===== src/rtl/aes_pkg.sv =====
// Shared definitions for the AES-128 byte-serial loader and its core interface.
package aes_pkg;

  localparam int unsigned AES_BLOCK_BYTES = 16;

  localparam logic [1:0] CMD_LOAD_KEY  = 2'b00;
  localparam logic [1:0] CMD_LOAD_DATA = 2'b01;
  localparam logic [1:0] CMD_ENCRYPT   = 2'b10;

  typedef enum logic [2:0] {
    FILL,
    CMD,
    STREAM,
    SETTLE,
    ENC,
    WAIT,
    DRAIN
  } loader_state_e;

endpackage


===== src/rtl/aes_block_buf.sv =====
// 16x8 block buffer: one synchronous write port, one combinational read port.
module aes_block_buf
  import aes_pkg::*;
(
  input  logic       clk,
  input  logic       we_i,
  input  logic [3:0] waddr_i,
  input  logic [7:0] wdata_i,
  input  logic [3:0] raddr_i,
  output logic [7:0] rdata_o
);

  logic [7:0] mem_q [AES_BLOCK_BYTES];

  always_ff @(posedge clk) begin
    if (we_i) begin
      mem_q[waddr_i] <= wdata_i;
    end
  end

  assign rdata_o = mem_q[raddr_i];

endmodule


===== src/rtl/aes_stream_loader.sv =====
// Byte-serial loader/unloader between the stream pins and the AES-128 core.
module aes_stream_loader
  import aes_pkg::*;
#(
  parameter int unsigned ENC_TIMEOUT = 1023,
  parameter int unsigned LOAD_GAP    = 1
) (
  input  logic       clk,
  input  logic       rst_n,
  input  logic       in_valid,
  output logic       in_ready,
  input  logic [7:0] in_data,
  input  logic       in_is_key,
  output logic       out_valid,
  input  logic       out_ready,
  output logic [7:0] out_data,
  output logic       core_start,
  output logic [1:0] core_cmd,
  output logic [7:0] core_byte,
  input  logic       core_done,
  output logic [3:0] core_rd_addr,
  input  logic [7:0] core_rd_data,
  output logic       busy,
  output logic       err
);

  localparam int unsigned TW = $clog2(ENC_TIMEOUT + 1);
  localparam int unsigned GW = (LOAD_GAP > 1) ? $clog2(LOAD_GAP) : 1;
  localparam logic [3:0]    LAST_IDX = 4'(AES_BLOCK_BYTES - 1);
  localparam logic [TW-1:0] TMO_MAX  = TW'(ENC_TIMEOUT);
  localparam logic [TW-1:0] TMO_LAST = TW'(ENC_TIMEOUT - 1);
  localparam logic [GW-1:0] GAP_LAST = GW'(LOAD_GAP - 1);

  loader_state_e state_q;
  logic [3:0]    idx_q;
  logic          is_key_q;
  logic          err_q;
  logic [TW-1:0] tmo_q;
  logic [GW-1:0] gap_q;

  logic [7:0]    buf_rdata;
  loader_state_e after_load;

  aes_block_buf u_buf (
    .clk     (clk),
    .we_i    (in_valid && (state_q == FILL)),
    .waddr_i (idx_q),
    .wdata_i (in_data),
    .raddr_i (idx_q),
    .rdata_o (buf_rdata)
  );

  // A key block ends after loading; a data block goes on to encrypt.
  assign after_load = is_key_q ? FILL : ENC;

  always_ff @(posedge clk or negedge rst_n) begin
    if (!rst_n) begin
      state_q  <= FILL;
      idx_q    <= '0;
      is_key_q <= 1'b0;
      err_q    <= 1'b0;
      tmo_q    <= '0;
      gap_q    <= '0;
    end else begin
      case (state_q)
        FILL: begin
          if (in_valid) begin
            if (idx_q == '0) begin
              is_key_q <= in_is_key;
            end else if (in_is_key != is_key_q) begin
              err_q <= 1'b1;
            end
            idx_q <= idx_q + 4'd1;
            if (idx_q == LAST_IDX) begin
              state_q <= CMD;
            end
          end
        end
        CMD: begin
          idx_q   <= '0;
          state_q <= STREAM;
        end
        STREAM: begin
          idx_q <= idx_q + 4'd1;
          if (idx_q == LAST_IDX) begin
            gap_q   <= '0;
            state_q <= (LOAD_GAP == 0) ? after_load : SETTLE;
          end
        end
        SETTLE: begin
          if (gap_q == GAP_LAST) begin
            state_q <= after_load;
          end else begin
            gap_q <= gap_q + GW'(1);
          end
        end
        ENC: begin
          tmo_q   <= '0;
          state_q <= WAIT;
        end
        WAIT: begin
          if (core_done) begin
            idx_q   <= '0;
            state_q <= DRAIN;
          end else begin
            if (tmo_q != TMO_MAX) begin
              tmo_q <= tmo_q + TW'(1);
            end
            // The increment that lands on ENC_TIMEOUT is the abort point.
            if (tmo_q == TMO_LAST) begin
              err_q   <= 1'b1;
              state_q <= FILL;
            end
          end
        end
        DRAIN: begin
          if (out_ready) begin
            idx_q <= idx_q + 4'd1;
            if (idx_q == LAST_IDX) begin
              state_q <= FILL;
            end
          end
        end
        default: state_q <= FILL;
      endcase
    end
  end

  always_comb begin
    core_cmd = CMD_LOAD_KEY;
    case (state_q)
      CMD:       core_cmd = is_key_q ? CMD_LOAD_KEY : CMD_LOAD_DATA;
      ENC, WAIT: core_cmd = CMD_ENCRYPT;
      default:   core_cmd = CMD_LOAD_KEY;
    endcase
  end

  assign in_ready     = (state_q == FILL);
  assign busy         = (state_q != FILL);
  assign core_start   = (state_q == CMD) || (state_q == ENC) || (state_q == WAIT);
  assign core_byte    = (state_q == STREAM) ? buf_rdata : '0;
  assign out_valid    = (state_q == DRAIN);
  assign out_data     = (state_q == DRAIN) ? core_rd_data : '0;
  assign core_rd_addr = (state_q == DRAIN) ? idx_q : '0;
  assign err          = err_q;

endmodule


===== config.mk =====
export PLATFORM = ihp-sg13g2
export DESIGN_NAME = aes_stream_loader
export DESIGN_NICKNAME = d
export VERILOG_FILES = /design/src/rtl/aes_pkg.sv /design/src/rtl/aes_block_buf.sv /design/src/rtl/aes_stream_loader.sv
export SDC_FILE = /design/constraint.sdc
export NUM_CORES = 1
export LEC_CHECK = 0
export BUFFER_PORTS_ARGS = -buffer_cell sg13g2_buf_2
export CORE_UTILIZATION = 40
export DETAILED_ROUTE_END_ITERATION = 8
export PLACE_DENSITY = 0.67
export RECOVER_POWER = 50
export SYNTH_ARGS = -nofsm -noshare
export SYNTH_HDL_FRONTEND = slang
export SYNTH_SLANG_ARGS = --single-unit

===== constraint.sdc =====
create_clock -name clk -period 1.5 [get_ports clk]
set_input_delay 0 -clock clk [delete_from_list [all_inputs] [get_ports clk]]
set_output_delay 0 -clock clk [all_outputs]
set_load 0.01 [all_outputs]

==> summary.txt, run 1 <==
Drt
  – WL final: 23700 um
  – DRT iter0 DRCs: 202
  – Total via count after detailed routing: 4788
  – Sum of Metal3 wire segment lengths after detailed routing: 10900 um
  – Metal4 wirelength from detailed routing: 373 um
  – First-pass DRT Iterations: 4
  – Metal2 routed wirelength after detailed routing: 12400 um
  – Number of remaining DRC errors: 0
  – Number of nets still failing antenna checks after routing: 0
  – Routed wirelength normalized by instance count: 28.9 um
  – Avg Vias per Cell: 5.85

Critical path
  – Delay contributed by the slowest stage of the critical path: 0.24 ns
  – Critical-path cell with the highest stage delay: sg13g2_mux4_1
  – Worst reg2reg path startpoint: state_q[0]
  – Data arrival time of the critical path: 1.43 ns
  – Most repeated library cell on the critical path: sg13g2_buf_2
  – Worst-path maximum fanout: 7
  – Category of the critical setup timing path: flip-flop to output port
  – Cells along the critical path: buf_16 > buf_2 > mux4_1 > mux2_1 > nand2b_1 > o21ai_1 > buf_2
  – Slack of the worst reg-to-reg path: 0.14 ns
  – Cell depth of the worst flop-to-flop path: 4
  – Startpoint class of the critical path: flip-flop
  – Critical Path End Type: output port
  – Required time at the worst-slack endpoint: 1.50 ns
  – Crit path from: idx_q[1]
  – Reg2reg end: u_buf.mem_q[9][4]

Synthesis
  – Fraction of synthesized cell area taken by the top area cell type: 54.0%
  – Combinational family with the most area after synthesis: multiplexers
  – Cell with the most instances after synthesis: sg13g2_dfrbpq_1
  – Part of the Yosys area used for sequential elements: 54.0%
  – Average cell area after synthesis: 23.6 um2
  – Synth cell count leaders: 147 x sg13g2_dfrbpq_1, 138 x sg13g2_mux2_1, 32 x sg13g2_mux4_1, 27 x sg13g2_o21ai_1, 26 x sg13g2_buf_1
  – Largest cells by area after synthesis: sg13g2_dfrbpq_1 54%, sg13g2_mux2_1 19%, sg13g2_mux4_1 9.1%
  – Cell area after synthesis: 0.0133 mm2
  – Proportion of synthesized area in mux cells: 27.9%
  – Complex-gate fraction of the synthesized area: 3.60%
  – Leading area contributor after synthesis: sg13g2_dfrbpq_1
  – Post-synthesis sequential element count: 147
  – Synthesized netlist cell count: 565
  – Synth unique cells: 34
  – Most frequently used flop master after synthesis: sg13g2_dfrbpq_1
  – Simple-gate area share of the yosys netlist: 8.69%
  – Warning count from the yosys run: 1
  – Synthesized-area fraction occupied by xor and xnor cells: 0.218%

Timing
  – Worst Hold Slack: 0.0974 ns
  – Pins over their fanout limit: 1
  – Period utilization: 95.2%
  – Fin crit period: 1.43 ns
  – Number of max-slew violations in the final report: 0
  – Fmax: 701 MHz
  – Worst setup slack after layout: 0.0726 ns
  – Worst-Margin Slew: 0.377 ns
  – Final clock skew: 0.00476 ns
  – Number of endpoints with negative hold slack in the final report: 0
  – Worst slew margin: 85.0%
  – # setup viols final: 0

Clock tree
  – Count of H-tree levels built during CTS: 5
  – Cell at the root of the clock tree: sg13g2_buf_8
  – Number of CTS-inserted buffers: 49
  – CTS tree: done
  – Deepest clock path buffer count: 3
  – Num Clock Sinks: 147
  – Clock latency reported for the late side of the worst-skew pair: 0.36 ns
  – Register clock-pin slew on the reported worst setup and hold paths: 0.03 ns

Placed design
  – Half-perimeter wire length after detailed placement: 17200 um
  – Final weighted congestion in routability-driven placement: 0.541
  – Count of input and output buffers: 48
  – Worst Setup Slack post-DPL: 0.145 ns
  – Number of placed instances with taps included: 737
  – Standard cell area after detailed placement: 0.0145 mm2

Floorplanning
  – Number of placement rows: 47
  – Total number of tap cells: 0
  – Chip width: 218 um
  – Starting Density: 41.3%
  – DIE AREA: 0.0474 mm2
  – Core area: 0.0323 mm2
  – I/O pins: 49
  – Die height: 218 um

Cells and area
  – Share of layout cells above drive strength 1: 17.0%
  – Final net count: 830
  – Area growth, synth to finish: 23.9%
  – Non-filler instance count after layout: 819
  – Final cell area excluding filler cells: 0.0165 mm2
  – Final antenna diode count: 0

Power
  – Maximum VDD drop: 64000 uV
  – LEAKAGE: 1110 nW
  – Clock group share of total power: 28.6%
  – Internal power: 0.0126 W
  – Reg power frac: 48.4%
  – Total power consumption of the routed design: 0.0160 W
  – Sw Share: 20.9%
  – Total power divided by cell area: 967 mW/mm2
  – Switching component of the power: 0.00333 W
  – Combinational group share of total power: 22.9%

Global routing
  – Metal4 usage in global routing: 0%
  – Vias in the first global route: 5228
  – Top Usage Layer GRT: Metal2
  – Fraction of Metal2 tracks used by global routing: 15.6%
  – Leftover overflow at the end of global routing: 0
  – Antenna violations before repair: 0
  – First-pass GRT wire length: 36600 um
  – Metal3 Usage GRT: 11.6%
  – GRT Resource Usage Total: 6.70%
  – Largest net degree at the start of global routing: 17

Hold path
  – Path class of the lowest-slack min-delay path: primary input to flip-flop
  – Launch instance of the worst min-delay path: out_ready
  – Worst min-delay path endpoint: state_q[1]
  – Cell depth of the worst hold path: 5

Outcome
  – Outcome: complete, but fails checks
  – Violated checks: max-fanout violations

Job
  – Count of maximum capacitance violations: 0
## power by group through the flow
stage / clock network, W / logic (W) / registers, W
3_5_place_dp: 0 / 0.00339 / 0.00777
6_report: 0.00457 / 0.00367 / 0.00774
3_3_place_gp: 0 / 0.00335 / 0.00771
2_1_floorplan: 0 / 0.00282 / 0.00754
5_1_grt: 0.00480 / 0.00394 / 0.00785
4_1_cts: 0.00461 / 0.00354 / 0.00774
## sequential cells by signal, indices dropped and copies added, names as in the netlist
name and cells:
is_key_q 1, state_q 3, u_buf.mem_q 128, tmo_q 10, idx_q 4, err 1
## area by class of cell
type	count	area, um2
multi-input combinational	343	5400
inverter	15	85.3
clock buffer	49	1500
sequential	147	7210
tie	128	929
timing repair buffer	124	1320
fill	1709	15800
clock inverter	13	70.8
## worst max path at each step
stage,to
3_3_place_gp,core_byte[0]
3_5_place_dp,core_byte[0]
2_1_floorplan,u_buf.mem_q[1][0]
6_report,core_byte[2]
5_1_grt,core_byte[2]
4_1_cts,core_byte[0]
## cells in the final DEF (no fill, tap or decap), types with 5 or more instances in the layout
master                synthesis  routed
sg13g2_a21oi_1               19      19
sg13g2_and2_1                23      23
sg13g2_and4_1                 4       5
sg13g2_buf_1                 26      44
sg13g2_buf_16                 0      17
sg13g2_buf_2                  8      50
sg13g2_buf_4                 22      10
sg13g2_buf_8                  3      40
sg13g2_dfrbpq_1             147     143
sg13g2_dlygate4sd3_1          0      12
sg13g2_inv_1                 13      26
sg13g2_mux2_1               138     138
sg13g2_mux4_1                32      32
sg13g2_nand2_1                8       8
sg13g2_nand2_2                8       8
sg13g2_nand2b_1              11      10
sg13g2_nand3_1               18      18
sg13g2_nand4_1                7       7
sg13g2_nor2_1                10       9
sg13g2_nor2_2                 4       5
sg13g2_nor3_1                12      12
sg13g2_o21ai_1               27      27
sg13g2_tiehi                  1     128
## metal layers
| metal | vias to the layer above | part of all wire, % |
|---|---|---|
| Metal1 | 2542 | - |
| Metal3 | 81 | 46 |
| Metal4 | 2 | 1.6 |
| Metal2 | 2163 | 52 |
| Metal5 | - | 0.0085 |
## worst max-delay path: cells and delay by family (launching register included)
kind / cells / cell delay (ns)
AOI/OAI and AO/OA: 1 / 0.08
buffers and inverters: 3 / 0.33
DFF: 1 / 0.23
muxes: 2 / 0.37
and+or+nand+nor: 1 / 0.05
## timing repair
| item | in CTS | in global routing |
|---|---|---|
| pin swaps | 1 | 5 |
| hold buffers | 12 | 0 |
| setup endpoints to repair | 16 | 16 |
| resized for setup | 23 | 22 |
| endpoints found under the hold margin | 74 | 0 |
| setup buffers | 2 | 6 |
## logic make-up (layout without fill, tap and decap cells)
group | Yosys count | count (layout)
xor+xnor | 2 | 2
buf+inv | 74 | 201
simple gates | 120 | 120
other cells | 1 | 128
flops | 147 | 147
mux | 170 | 170
compound gates | 51 | 51
## through the flow
step,utilization (%),setup TNS (ns)
after floorplan,-,0
after global placement,44.8,0
after detailed placement,44.8,0
after CTS,50.7,0
after global routing,51.1,-0.00518
final,51.1,0
Power figures use the tool's default switching activity.
==> run 2, diff against run 1 <==
--- a/config.mk
+++ b/config.mk
@@ -8,7 +8,7 @@
 export BUFFER_PORTS_ARGS = -buffer_cell sg13g2_buf_2
 export CORE_UTILIZATION = 40
 export DETAILED_ROUTE_END_ITERATION = 8
-export PLACE_DENSITY = 0.67
+export GPL_ROUTABILITY_DRIVEN = 1
 export RECOVER_POWER = 50
 export SYNTH_ARGS = -nofsm -noshare
 export SYNTH_HDL_FRONTEND = slang
==> run 2 against run 1 <==
Highest routed layer is now Metal4; the run still ends with max-fanout violations unresolved; worst setup slack gained 0.0077 ns; utilization shrank 0.15 points; cell area decreased by 0.30%; non-clock buffer count unchanged.
==> summary.txt, run 2 (synthesis results as in run 1) <==
Cells and area
  – Share of layout cells above drive strength 1: 16.2% (-0.73 points)
  – Final net count: 830 (unchanged)
  – Most common library cell in the layout ignoring fill and taps: sg13g2_dfrbpq_1
  – Most frequent cells in the layout: 144 x sg13g2_dfrbpq_1, 138 x sg13g2_mux2_1, 128 x sg13g2_tiehi, 50 x sg13g2_buf_2, 49 x sg13g2_buf_1
  – Register with the most flip-flops: u_buf.mem_q
  – Area growth, synth to finish: 23.5%
  – Final antenna diode count: 0 (unchanged)
  – Final cell utilization of the core: 51.0% (-0.15 points)
  – Largest registers in the final layout: u_buf.mem_q x128, tmo_q x10, idx_q x4
  – Max FFs per register: 128 (unchanged)
  – Non-filler instance count after layout: 819 (unchanged)

Power
  – LEAKAGE: 1120 nW (+0.15%)
  – Total power divided by cell area: 972 mW/mm2 (+0.58%)
  – Maximum VDD drop: 10200 uV (-84%)

Critical path
  – Cell depth of the worst flop-to-flop path: 5 (+1)
  – Slack of the worst reg-to-reg path: 0.13 ns (about the same)
  – Data arrival time of the critical path: 1.42 ns (about the same)
  – Worst reg2reg path startpoint: state_q[2]
  – Reg2reg end: u_buf.mem_q[5][4]
  – Critical Path End Type: output port
  – Startpoint class of the critical path: flip-flop
  – Required time at the worst-slack endpoint: 1.50 ns (about the same)
  – Category of the critical setup timing path: flip-flop to output port
  – Worst-path maximum fanout: 8 (+1)

Timing
  – Period utilization: 94.6% (-0.51 points)
  – Number of max-slew violations in the final report: 0 (unchanged)
  – Number of endpoints with negative hold slack in the final report: 0 (unchanged)
  – Final clock skew: 0.00738 ns (+0.00262 ns)
  – Pins over their fanout limit: 1 (unchanged)
  – Fin crit period: 1.42 ns (-0.00770 ns)
  – Post-Route Setup TNS: 0 ns (unchanged)
  – Worst setup slack after layout: 0.0803 ns (+0.00770 ns)
  – # setup viols final: 0 (unchanged)
  – Fmax: 704 MHz (+0.54%)
  – Worst slew margin: 80.3% (-4.6 points)
  – Setup repair after global routing missed its margin: true
  – Worst-Margin Slew: 0.493 ns (+0.116 ns)

Global routing
  – Antenna violations before repair: 0 (unchanged)
  – First-pass GRT wire length: 38300 um (+4.9%)
  – Vias in the first global route: 5321 (+1.8%)
  – Leftover overflow at the end of global routing: 0 (unchanged)
  – Largest net degree at the start of global routing: 17 (unchanged)
  – GRT Resource Usage Total: 7.12% (+0.41 points)

Drt
  – DRT iter0 DRCs: 229 (+13%)
  – First-pass DRT Iterations: 4 (unchanged)
  – Total via count after detailed routing: 4901 (+2.4%)
  – Number of remaining DRC errors: 0 (unchanged)
  – WL final: 24700 um (+4.3%)
  – Routed wirelength normalized by instance count: 30.1 um (+4.3%)
  – Number of nets still failing antenna checks after routing: 0 (unchanged)
  – Avg Vias per Cell: 5.98 (+2.4%)

Floorplanning
  – I/O pins: 49 (unchanged)
  – Die height: 218 um (unchanged)
  – Core area: 0.0323 mm2 (unchanged)
  – DIE AREA: 0.0474 mm2 (unchanged)
  – Total number of tap cells: 0 (unchanged)
  – Chip width: 218 um (unchanged)
  – Starting Density: 41.3% (unchanged)
  – Number of placement rows: 47 (unchanged)

Clock tree
  – CTS tree: done
  – Number of CTS-inserted buffers: 49 (unchanged)
  – Clock latency reported for the late side of the worst-skew pair: 0.37 ns (about the same)
  – Num Clock Sinks: 147 (unchanged)
  – Count of H-tree levels built during CTS: 5 (unchanged)
  – Cell at the root of the clock tree: sg13g2_buf_8
  – Deepest clock path buffer count: 3 (unchanged)
  – Register clock-pin slew on the reported worst setup and hold paths: 0.03 ns (about the same)

Placed design
  – Half-perimeter wire length after detailed placement: 17900 um (+4.3%)
  – Count of input and output buffers: 48 (unchanged)
  – Worst Setup Slack post-DPL: 0.124 ns (-0.0215 ns)
  – Number of placed instances with taps included: 741 (+0.54%)
  – Final weighted congestion in routability-driven placement: 0.542 (+0.17%)

Hold path
  – Path class of the lowest-slack min-delay path: primary input to flip-flop
  – Launch instance of the worst min-delay path: in_data[3]
  – Worst min-delay path endpoint: u_buf.mem_q[15][3]
  – Cell depth of the worst hold path: 3 (-2)

Outcome
  – Violated checks: max-fanout violations
  – Outcome: complete, but fails checks

Job
  – Count of maximum capacitance violations: 0 (unchanged)
## run 2: repair_timing
item | in CTS | in global routing
hold buffers | 11 | 0
setup buffers | 3 | 2
gates cloned | 0 | 0
resized for setup | 20 | 18
endpoints found under the hold margin | 47 | 0
endpoints found under the setup margin | 16 | 16
pin swaps | 1 | 2
## run 2: worst max-delay path, cell delays in order (launching register included)
cell	delay (ns)
sg13g2_dfrbpq_2	0.22
sg13g2_buf_8	0.12
sg13g2_buf_8	0.12
sg13g2_mux4_1	0.22
sg13g2_and2_1	0.09
sg13g2_a21oi_2	0.07
sg13g2_o21ai_1	0.10
sg13g2_buf_2	0.10
## run 2: worst max path at each step
| stage | end | slack [ns] | start | cells past startpoint |
|---|---|---|---|---|
| 3_5_place_dp | core_byte[4] | 0.12 | idx_q[1] | 7 |
| 3_3_place_gp | core_byte[4] | 0.14 | idx_q[1] | 7 |
| 2_1_floorplan | u_buf.mem_q[1][0] | 0.45 | state_q[1] | 6 |
| 6_report | core_byte[4] | 0.08 | idx_q[1] | 7 |
| 4_1_cts | core_byte[7] | 0.009 | state_q[2] | 7 |
| 5_1_grt | core_byte[4] | -0.01 | idx_q[1] | 7 |
## run 2: report_power, final
group | switching [W] | total (W) | internal [W]
Combinational | 0.00148 | 0.00370 | 0.00222
Sequential | 0.000519 | 0.00774 | 0.00722
Clock | 0.00140 | 0.00458 | 0.00319
Total | 0.00339 | 0.0160 | 0.0126
## run 2: per-layer routing
layer | track usage, % | routed length [um]
Metal5 | 0 | 0
Metal2 | 17.0 | 13000
Metal3 | 11.9 | 11400
Metal4 | 0.0371 | 282
## run 2: metrics by stage
step | cell area, um2 | total power (W) | hold slack, ns
2_1_floorplan | 14300 | 0.0104 | 0.0707
3_3_place_gp | 14500 | 0.0111 | 0.196
3_5_place_dp | 14500 | 0.0112 | 0.196
4_1_cts | 16400 | 0.0160 | 0.00457
5_1_grt | 16500 | 0.0167 | 0.0223
6_report | 16500 | 0.0160 | 0.0205
## run 2: cell type report
class	instances	area (um2)
fill	1713	15800
sequential	147	7210
multi-input combinational	343	5400
clock buffer	49	1500
timing repair buffer	124	1270
tie	128	929
inverter	15	88.9
clock inverter	13	70.8
==> run 3, diff against run 2 <==
--- a/config.mk
+++ b/config.mk
@@ -9,6 +9,7 @@
 export CORE_UTILIZATION = 40
 export DETAILED_ROUTE_END_ITERATION = 8
 export GPL_ROUTABILITY_DRIVEN = 1
+export PLACE_DENSITY_LB_ADDON = 0.05
 export RECOVER_POWER = 50
 export SYNTH_ARGS = -nofsm -noshare
 export SYNTH_HDL_FRONTEND = slang
==> run 3 against run 2 <==
The run still ends with max-fanout violations unresolved; clock-buffer cell count did not move; cell area fell by 0.21%; utilization fell by 0.11 points; sequential share of layout area rose by 0.080 points; first-iteration DRC count fell by 19%; critical path type unchanged.
==> summary.txt, run 3 (synthesis results as in run 1) <==
Drt
  – First-pass DRT Iterations: 4 (unchanged)
  – Routed wirelength normalized by instance count: 30.4 um (+0.97%)
  – Sum of Metal3 wire segment lengths after detailed routing: 11800 um (+2.8%)
  – Number of remaining DRC errors: 0 (unchanged)
  – Number of nets still failing antenna checks after routing: 0 (unchanged)
  – Metal4 wirelength from detailed routing: 272 um (-3.5%)
  – Avg Vias per Cell: 5.91 (-1.3%)
  – Metal2 routed wirelength after detailed routing: 12800 um (-1.2%)
  – Max layer used: Metal4
  – DRT iter0 DRCs: 185 (-19%)
  – Total via count after detailed routing: 4819 (-1.7%)
  – WL final: 24800 um (+0.60%)

Cells and area
  – Final net count: 827 (-0.36%)
  – Max FFs per register: 128 (unchanged)
  – Register with the most flip-flops: u_buf.mem_q
  – Non-filler instance count after layout: 816 (-0.37%)
  – Final antenna diode count: 0 (unchanged)
  – Most frequent cells in the layout: 145 x sg13g2_dfrbpq_1, 138 x sg13g2_mux2_1, 128 x sg13g2_tiehi, 55 x sg13g2_buf_2, 44 x sg13g2_buf_1
  – Largest registers in the final layout: u_buf.mem_q x128, tmo_q x10, idx_q x4
  – Share of layout cells above drive strength 1: 16.3% (+0.060 points)
  – Final cell area excluding filler cells: 0.0164 mm2 (-0.21%)
  – Area growth, synth to finish: 23.2%
  – Most common library cell in the layout ignoring fill and taps: sg13g2_dfrbpq_1
  – Number of inserted filler cells in the final layout: 1759 (+2.7%)

Clock tree
  – Clock latency reported for the late side of the worst-skew pair: 0.37 ns (about the same)
  – Count of H-tree levels built during CTS: 5 (unchanged)
  – Register clock-pin slew on the reported worst setup and hold paths: 0.03 ns (about the same)
  – CTS tree: done
  – Deepest clock path buffer count: 3 (unchanged)
  – Cell at the root of the clock tree: sg13g2_buf_8
  – Number of CTS-inserted buffers: 49 (unchanged)
  – Num Clock Sinks: 147 (unchanged)

Floorplanning
  – Total number of tap cells: 0 (unchanged)
  – DIE AREA: 0.0474 mm2 (unchanged)
  – Core area: 0.0323 mm2 (unchanged)
  – I/O pins: 49 (unchanged)
  – Chip width: 218 um (unchanged)
  – Starting Density: 41.3% (unchanged)
  – Number of placement rows: 47 (unchanged)
  – Die height: 218 um (unchanged)

Power
  – Total power divided by cell area: 969 mW/mm2 (-0.39%)
  – Maximum VDD drop: 8190 uV (-20%)
  – LEAKAGE: 1110 nW (-0.60%)

Critical path
  – Instance count on the critical path: 7 (unchanged)
  – Cells along the critical path: buf_8 > buf_16 > mux4_1 > mux2_1 > nand2b_1 > o21ai_1 > buf_2
  – Category of the critical setup timing path: flip-flop to output port
  – Cell depth of the worst flop-to-flop path: 6 (+1)
  – Worst-path maximum fanout: 7 (-1)
  – Cell type group with the largest total delay on the critical path: multiplexers
  – Delay contributed by the slowest stage of the critical path: 0.26 ns (+0.04 ns)
  – Critical Path End Type: output port
  – Count of buffering cells on the critical path with inverters included: 3 (unchanged)
  – Critical-path cell with the highest stage delay: sg13g2_dfrbpq_2
  – Data arrival time of the critical path: 1.47 ns (+0.05 ns)
  – Startpoint class of the critical path: flip-flop
  – Required time at the worst-slack endpoint: 1.50 ns (about the same)

Timing
  – Worst setup slack after layout: 0.0283 ns (-0.0520 ns)
  – Number of endpoints with negative hold slack in the final report: 0 (unchanged)
  – Worst slew margin: 88.0% (+7.7 points)
  – Final clock skew: 0.00473 ns (-0.00265 ns)
  – Period utilization: 98.1% (+3.5 points)
  – Worst Hold Slack: 0.0964 ns (+0.0760 ns)
  – Pins over their fanout limit: 1 (unchanged)
  – Fin crit period: 1.47 ns (+0.0520 ns)
  – Setup repair after global routing missed its margin: true
  – Number of max-slew violations in the final report: 0 (unchanged)
  – Worst-Margin Slew: 0.300 ns (-0.193 ns)
  – Fmax: 679 MHz (-3.5%)
  – # setup viols final: 0 (unchanged)

Outcome
  – Outcome: complete, but fails checks
  – Violated checks: max-fanout violations

Placed design
  – Count of input and output buffers: 48 (unchanged)
  – Worst Setup Slack post-DPL: 0.113 ns (-0.0104 ns)
  – Standard cell area after detailed placement: 0.0145 mm2 (about the same)
  – Half-perimeter wire length after detailed placement: 17800 um (-0.52%)
  – Final weighted congestion in routability-driven placement: 0.526 (-3.0%)
  – Number of placed instances with taps included: 739 (-0.27%)

Global routing
  – Largest net degree at the start of global routing: 17 (unchanged)
  – Antenna violations before repair: 0 (unchanged)
  – GRT Resource Usage Total: 7.08% (-0.043 points)
  – Vias in the first global route: 5283 (-0.71%)
  – Leftover overflow at the end of global routing: 0 (unchanged)
  – First-pass GRT wire length: 38100 um (-0.58%)

Hold path
  – Cell depth of the worst hold path: 5 (+2)
  – Path class of the lowest-slack min-delay path: primary input to flip-flop

Job
  – Count of maximum capacitance violations: 0 (unchanged)
==> run 3: cell count changes in the layout (fill, tap and decap cells not counted), moves of 2 or more <==
| cell | change |
|---|---|
| sg13g2_buf_8 | -6 |
| sg13g2_buf_1 | -5 |
| sg13g2_buf_2 | +5 |
| sg13g2_buf_16 | +2 |
==> run 3: final timing paths <==
path,start,to,slack [ns]
min reg2reg,tmo_q[9],tmo_q[9],0.29
min in group asynchronous,rst_n,tmo_q[7],0.26
max reg2reg,state_q[0],u_buf.mem_q[0][6],0.05
min,out_ready,state_q[1],0.1
max,idx_q[1],core_byte[4],0.03
max in group asynchronous,rst_n,state_q[2],0.91
==> run 3: what timing repair did <==
action / in CTS / in global routing
hold buffers: 12 / 0
pin swaps: 1 / 1
setup endpoints to repair: 8 / 16
endpoints found under the hold margin: 61 / 0
gates resized for setup: 16 / 9
setup buffers: 3 / 0
==> run 3: metal layers <==
layer / GRT usage [%] / vias up
Metal2: 16.6 / 2214
Metal4: 0 / 0
Metal3: 12.1 / 60
Metal5: 0 / -
Metal1: - / 2545
==> run 3: worst min-delay path, cell delays in order <==
cell and delay [ns]:
sg13g2_buf_2 0.05, sg13g2_nand3b_1 0.11, sg13g2_nand2_1 0.09, sg13g2_o21ai_1 0.11, sg13g2_a22oi_1 0.06
==> run 3: report_power, final <==
part / switching, W / internal [W] / total [W]
Clock: 0.00140 / 0.00318 / 0.00458
Combinational: 0.00143 / 0.00218 / 0.00361
Sequential: 0.000512 / 0.00721 / 0.00773
==> run 3: per-stage QoR <==
step                TNS, ns  power (W)  utilization (%)
finish                    0     0.0159             50.9
global route          -1.74     0.0166             50.9
CTS                 -0.0797     0.0160             50.8
detailed placement        0     0.0112             44.9
global placement          0     0.0112             44.9
floorplan                 0     0.0104                -
==> run 3: final cells by class <==
| cell class | count | area, um2 | share of cell area, % |
|---|---|---|---|
| clock buffer | 49 | 1500 | 9.15 |
| multi-input combinational | 343 | 5400 | 32.8 |
| sequential | 147 | 7200 | 43.8 |
| clock inverter | 13 | 70.8 | 0.430 |
| timing repair buffer | 121 | 1250 | 7.59 |
| inverter | 15 | 85.3 | 0.519 |
| tie | 128 | 929 | 5.65 |
